$ cat src/rtl/imem_loader_pkg.sv
// Shared types and constants for the boot-time instruction-memory loader.
package imem_loader_pkg;

    typedef enum logic [2:0] {
        StIdle,
        StCount,
        StLoad,
        StFlush,
        StCheck,
        StDone,
        StErr
    } state_e;

    localparam int unsigned WORD_BYTES = 4;
    localparam int unsigned LANE_W     = $clog2(WORD_BYTES);

endpackage

$ cat src/rtl/imem_loader_byte_packer.sv
// Byte packer: gathers little-endian bytes into a 32-bit word and pulses
// word_valid_o on the byte that completes it.
module imem_loader_byte_packer
    import imem_loader_pkg::*;
(
    input  logic                      clk,
    input  logic                      rst_n,
    input  logic                      clr_i,
    input  logic                      byte_en_i,
    input  logic [7:0]                byte_i,
    output logic [8*WORD_BYTES-1:0]   word_o,
    output logic                      word_valid_o
);

    logic [LANE_W-1:0]               lane_q, lane_d;
    logic [8*(WORD_BYTES-1)-1:0]     shift_q, shift_d;

    always_comb begin
        lane_d  = lane_q;
        shift_d = shift_q;
        if (clr_i) begin
            lane_d  = '0;
            shift_d = '0;
        end else if (byte_en_i) begin
            // Lower lanes shift down; the last lane never needs storing.
            shift_d = {byte_i, shift_q[8*(WORD_BYTES-1)-1:8]};
            lane_d  = lane_q + LANE_W'(1);
        end
    end

    assign word_valid_o = byte_en_i && (lane_q == LANE_W'(WORD_BYTES - 1));
    assign word_o       = {byte_i, shift_q};

    always_ff @(posedge clk or negedge rst_n) begin
        if (!rst_n) begin
            lane_q  <= '0;
            shift_q <= '0;
        end else begin
            lane_q  <= lane_d;
            shift_q <= shift_d;
        end
    end

endmodule

$ cat src/rtl/imem_loader.sv
// Streams a count-prefixed byte image into instruction memory and holds the core in
// reset until loaded. Define IMEM_LOADER_CHECKSUM_EN to require a trailing XOR byte.
module imem_loader
    import imem_loader_pkg::*;
#(
    parameter int unsigned ADDR_W    = 8,
    parameter int unsigned MAX_WORDS = 64
) (
    input  logic              clk,
    input  logic              rst_n,
    input  logic              start,
    input  logic              in_valid,
    input  logic [7:0]        in_data,
    output logic              in_ready,
    output logic              wr_en,
    output logic [ADDR_W-1:0] wr_addr,
    output logic [31:0]       wr_data,
    output logic              cpu_rst,
    output logic              busy,
    output logic              done,
    output logic              err
);

    localparam int unsigned IdxW = (MAX_WORDS > 1) ? $clog2(MAX_WORDS) : 1;

    state_e              state_q, state_d;
    logic [IdxW-1:0]     idx_q, idx_d;
    logic [IdxW-1:0]     last_q, last_d;
    logic                wr_en_q, wr_en_d;
    logic [ADDR_W-1:0]   wr_addr_q, wr_addr_d;
    logic [31:0]         wr_data_q, wr_data_d;
    logic                fire;
    logic                pack_clr;
    logic                pack_en;
    logic                word_valid;
    logic [31:0]         word;
`ifdef IMEM_LOADER_CHECKSUM_EN
    logic [7:0]          csum_q, csum_d;
`endif

    assign in_ready = (state_q == StCount) || (state_q == StLoad) || (state_q == StCheck);
    assign fire     = in_valid && in_ready;
    // Clearing throughout COUNT guarantees lane 0 on every entry to LOAD.
    assign pack_clr = (state_q == StCount);
    assign pack_en  = fire && (state_q == StLoad);

    imem_loader_byte_packer u_packer (
        .clk          (clk),
        .rst_n        (rst_n),
        .clr_i        (pack_clr),
        .byte_en_i    (pack_en),
        .byte_i       (in_data),
        .word_o       (word),
        .word_valid_o (word_valid)
    );

    always_comb begin
        state_d   = state_q;
        idx_d     = idx_q;
        last_d    = last_q;
        wr_en_d   = 1'b0;
        wr_addr_d = wr_addr_q;
        wr_data_d = wr_data_q;
`ifdef IMEM_LOADER_CHECKSUM_EN
        csum_d    = csum_q;
`endif
        unique case (state_q)
            StIdle, StDone, StErr: begin
                if (start) begin
                    state_d = StCount;
                    idx_d   = '0;
`ifdef IMEM_LOADER_CHECKSUM_EN
                    csum_d  = '0;
`endif
                end
            end
            StCount: begin
                if (fire) begin
                    if (in_data == 8'd0 || 32'(in_data) > MAX_WORDS) begin
                        state_d = StErr;
                    end else begin
                        state_d = StLoad;
                        last_d  = IdxW'(in_data - 8'd1);
                    end
                end
            end
            StLoad: begin
`ifdef IMEM_LOADER_CHECKSUM_EN
                if (fire) begin
                    csum_d = csum_q ^ in_data;
                end
`endif
                if (word_valid) begin
                    wr_en_d   = 1'b1;
                    wr_addr_d = ADDR_W'({idx_q, 2'b00});
                    wr_data_d = word;
                    idx_d     = idx_q + IdxW'(1);
                    if (idx_q == last_q) begin
                        state_d = StFlush;
                    end
                end
            end
            StFlush: begin
`ifdef IMEM_LOADER_CHECKSUM_EN
                state_d = StCheck;
`else
                state_d = StDone;
`endif
            end
`ifdef IMEM_LOADER_CHECKSUM_EN
            StCheck: begin
                if (fire) begin
                    state_d = (in_data == csum_q) ? StDone : StErr;
                end
            end
`endif
            default: state_d = StIdle;
        endcase
    end

    always_ff @(posedge clk or negedge rst_n) begin
        if (!rst_n) begin
            state_q   <= StIdle;
            idx_q     <= '0;
            last_q    <= '0;
            wr_en_q   <= 1'b0;
            wr_addr_q <= '0;
            wr_data_q <= '0;
        end else begin
            state_q   <= state_d;
            idx_q     <= idx_d;
            last_q    <= last_d;
            wr_en_q   <= wr_en_d;
            wr_addr_q <= wr_addr_d;
            wr_data_q <= wr_data_d;
        end
    end

`ifdef IMEM_LOADER_CHECKSUM_EN
    always_ff @(posedge clk or negedge rst_n) begin
        if (!rst_n) begin
            csum_q <= '0;
        end else begin
            csum_q <= csum_d;
        end
    end
`endif

    assign wr_en   = wr_en_q;
    assign wr_addr = wr_addr_q;
    assign wr_data = wr_data_q;
    assign busy    = (state_q == StCount) || (state_q == StLoad) ||
                     (state_q == StFlush) || (state_q == StCheck);
    assign done    = (state_q == StDone);
    assign err     = (state_q == StErr);
    assign cpu_rst = (state_q != StDone);

endmodule

$ cat config.mk
export PLATFORM = ihp-sg13g2
export DESIGN_NAME = imem_loader
export DESIGN_NICKNAME = d
export VERILOG_FILES = /design/src/rtl/imem_loader_pkg.sv /design/src/rtl/imem_loader_byte_packer.sv /design/src/rtl/imem_loader.sv
export SDC_FILE = /design/constraint.sdc
export NUM_CORES = 1
export LEC_CHECK = 0
export ABC_AREA = 1
export BUFFER_PORTS_ARGS = -buffer_cell sg13g2_buf_2
export CAP_MARGIN = 40
export CORE_ASPECT_RATIO = 0.6
export CORE_MARGIN = 35
export CORE_UTILIZATION = 25
export CTS_CLUSTER_DIAMETER = 120
export DETAILED_ROUTE_END_ITERATION = 10
export GPL_TIMING_DRIVEN = 0
export SLEW_MARGIN = 5
export SYNTH_ARGS = -nofsm -noshare
export SYNTH_HDL_FRONTEND = slang
export SYNTH_SLANG_ARGS = --single-unit
$ cat constraint.sdc
create_clock -name clk -period 4.2 [get_ports clk]
set_clock_uncertainty 0.2 [all_clocks]
set_input_delay 0.21 -clock clk [delete_from_list [all_inputs] [get_ports clk]]
set_output_delay 0.21 -clock clk [all_outputs]
set_load 0.05 [all_outputs]
==> run_results.csv <==
group,metric,value,unit
routing,drc,0,
sta,finalSetupTns,0,ps
yosys,post_synth_inst_count,377,
sta,drv_fanout,1,
grt,first_global_vias,2973,
clock_tree,path_clk_slew,30,ps
yosys,synthesis.area_per_instance,16.9,um^2
grt,overall_global_routing_resource_usage,0.0363,
routing,routed-wl-metal3,7110,um
routing,routedWlPerCell,29.5,um
layout,fin_nets,498,
worst_setup_path,endpoint_kind,"flip-flop",
yosys,yosys_register_bits,80,
sta,tightest_slew,260,ps
worst_setup_path,worst-path-max-fanout,8,
floorplanning,ios,58,
grt,initial_antenna_violation_count,0,
floorplanning,start_util,0.264,
worst_setup_path,data_required_time_at_the_worst_endpoint,4170,ps
grt,grt_pass1_wl,21200,um
layout,nFillCells,1577,
clock_tree,clock-root-buffer,"sg13g2_buf_8",
clock_tree,cts_buffer_depth,2,
worst_setup_path,crit_type,"reg -> reg",
status,failed_checks,"max-fanout violations",
flow_run,timing.max_cap.violations,0,
sta,post-route-min-period,1820,ps
yosys,synthTopCellsByArea,"sg13g2_dfrbpq_1 62%, sg13g2_nand2_1 10%, sg13g2_o21ai_1 9.0%, sg13g2_inv_1 3.8%, sg13g2_mux2_1 2.3%",
floorplanning,die_width,276,um
grt,grt-ovfl-total,0,
yosys,ys.warnings.count,1,
clock_tree,cts_tree,"built",
worst_hold_path,worst_hold_path_type,"in -> reg",
floorplanning,die-height,194,um
sta,finalCritPeriodShare,0.433,
routing,detailedRoute.firstPassIterationCount,4,
routing,routed-wl-metal4,80,um
worst_setup_path,crit_arrival,1790,ps
sta,number_of_setup_violations_in_the_final_report,0,
placement,finalWeightedCongestion,0.503,
sta,slew_headroom,0.896,
yosys,synth_cell_type_count,23,
clock_tree,post_cts_resized,0,
floorplanning,coreArea,0.0241,mm^2
yosys,synth.largest_area_cell,"sg13g2_dfrbpq_1",
yosys,synthesis.area,0.00636,mm^2
power,leakage,1060,nW
power,report.power.total,3.18,mW
sta,fmax,550,MHz
floorplanning,tapCellCount,0,
placement,io_buffers,55,
yosys,synth_top_cell_area_share,0.616,
clock_tree,clk-insertion-delay-late,300,ps
placement,detailed_place_hpwl,11800,um
routing,wirelength,14300,um
sta,final-max-slew-violation-count,0,
clock_tree,cts_sinks,80,
grt,grt_start_max_net_pins,17,
routing,via_count,2755,
power,powerDensity,401,mW/mm^2
routing,number_of_nets_still_failing_antenna_checks_after_routing,0,
floorplanning,floorplan.die_area,0.0534,mm^2
layout,drive_above_1_share,0.165,
floorplanning,core.rowCount,31,
routing,metal2_length,7090,um
layout,layout-area-overhead-vs-synth,24.8,%
routing,first_iter_violations,86,
clock_tree,numCtsBuffers,17,
worst_setup_path,start_kind,"flip-flop",
routing,routed_via_density,5.69,
power,irDropWorstVdd,8650,uV
sta,hold_viol_final,0,
status,outcome,"finished, violations left",
yosys,ys_seq_area_frac,0.616,
layout,antenna-diode-count,0,
clock_tree,cts-htree-levels,4,
sta,rsz_0062_raised_after_global_routing,"false",
[cells in the final DEF, fill, tap and decap left out]
cell                   n
sg13g2_or2_1           1
sg13g2_inv_2           1
sg13g2_buf_4           1
sg13g2_nor3_1          5
sg13g2_buf_2          58
sg13g2_and2_1          1
sg13g2_nor2b_1         3
sg13g2_o21ai_1        63
sg13g2_mux2_1          8
sg13g2_nor2_1         16
sg13g2_buf_16         16
sg13g2_dfrbpq_1       80
sg13g2_nand4_1         7
sg13g2_xnor2_1         6
sg13g2_nand2_1        92
sg13g2_buf_8           1
sg13g2_dlygate4sd3_1   8
sg13g2_a21oi_1         9
sg13g2_inv_4           1
sg13g2_nand3b_1        1
sg13g2_buf_1          39
sg13g2_inv_1          44
sg13g2_nand2b_1        5
sg13g2_tielo           2
sg13g2_nor2_2          2
sg13g2_nand3_1        14
[registers in the layout, summed over array words and instances, names as in the netlist]
register / count
wr_data: 32
u_packer.shift_q: 24
idx_q: 6
last_q: 6
wr_addr: 6
state_q: 3
u_packer.lane_q: 2
wr_en: 1
[synthesized netlist by cell type]
master	n
sg13g2_nor3_1	5
sg13g2_nand4_1	7
sg13g2_nand3b_1	1
sg13g2_xnor2_1	6
sg13g2_buf_2	3
sg13g2_and2_1	1
sg13g2_buf_1	13
sg13g2_dfrbpq_1	80
sg13g2_tielo	1
sg13g2_nand2b_1	5
sg13g2_or2_1	1
sg13g2_nor2_2	2
sg13g2_a21oi_1	9
sg13g2_nand3_1	14
sg13g2_mux2_1	8
sg13g2_inv_4	1
sg13g2_inv_2	1
sg13g2_inv_1	44
sg13g2_nand2_1	92
sg13g2_o21ai_1	63
sg13g2_nor2b_1	3
sg13g2_nor2_1	16
sg13g2_buf_4	1
[where the power goes]
group          internal [mW]  switching (mW)
sequential              1.41           0.104
combinational          0.245           0.611
clock                  0.569           0.241
total                   2.22           0.956
[critical path, stage by stage (launching register included)]
cell	delay, ps
sg13g2_dfrbpq_1	240
sg13g2_inv_2	60
sg13g2_nand3_1	200
sg13g2_nor2_2	240
sg13g2_nand2b_1	90
sg13g2_buf_2	130
sg13g2_nand2_1	50
sg13g2_nand3b_1	100
sg13g2_buf_4	100
sg13g2_buf_1	130
sg13g2_nor2b_1	80
sg13g2_nor2_1	40
sg13g2_nor2_1	50
[per-stage QoR]
stage               hold slack (ps)  utilization  instance area, um^2  setup WS (ps)  instances
finish                         71.6        0.329                 7940           2380        484
global route                   87.1        0.329                 7940           2210        484
CTS                            49.6        0.329                 7940           2400        484
detailed placement             82.5        0.293                 7060           2420        459
global placement               78.7        0.285                 6870           2560        433
floorplan                      67.6            -                 6370           2710        378
[logic make-up (layout without fill, tap and decap cells)]
family	after synthesis	in the layout	synth area share
AND/OR/NAND/NOR	147	147	0.182
flip-flops	80	80	0.616
AO/OA/AOI/OAI	72	72	0.103
XOR/XNOR	6	6	0.0137
multiplexers	8	8	0.0228
other	1	2	0.00114
buffers and inverters	63	169	0.0619
[path summary, 6_finish.rpt]
check	from	endpoint	slack (ps)	cells after the start
max	state_q[0]	idx_q[4]	2380	12
min	start	state_q[2]	70	5
max reg2reg	state_q[0]	idx_q[4]	2380	12
min reg2reg	wr_data[3]	wr_data[3]	90	2
max in group asynchronous	rst_n	wr_data[18]	3230	4
min in group asynchronous	rst_n	wr_data[31]	240	3
[area by class of cell]
cell class / count / area, um^2 / area share
Buffer: 17 / 136 / 0.0171
Clock buffer: 17 / 749 / 0.0944
Inverter: 46 / 258 / 0.0325
Multi-Input combinational cell: 233 / 2040 / 0.257
Sequential cell: 80 / 3920 / 0.494
Tie cell: 2 / 14.5 / 0.00183
Timing Repair Buffer: 89 / 818 / 0.103
[timing repair]
action / 4_1_cts / 5_1_grt
endpoints found under the hold margin: 16 / 0
hold buffers: 8 / 0
setup buffers: 0 / 0
[routing by layer]
| layer | vias up | track usage | share of wire |
|---|---|---|---|
| Metal5 | - | 0 | 0.00098 |
| Metal4 | 2 | 0 | 0.0056 |
| Metal3 | 24 | 0.0675 | 0.50 |
| Metal2 | 1241 | 0.0786 | 0.50 |
| Metal1 | 1488 | - | - |
No activity file was read; power rests on OpenSTA's default activity.
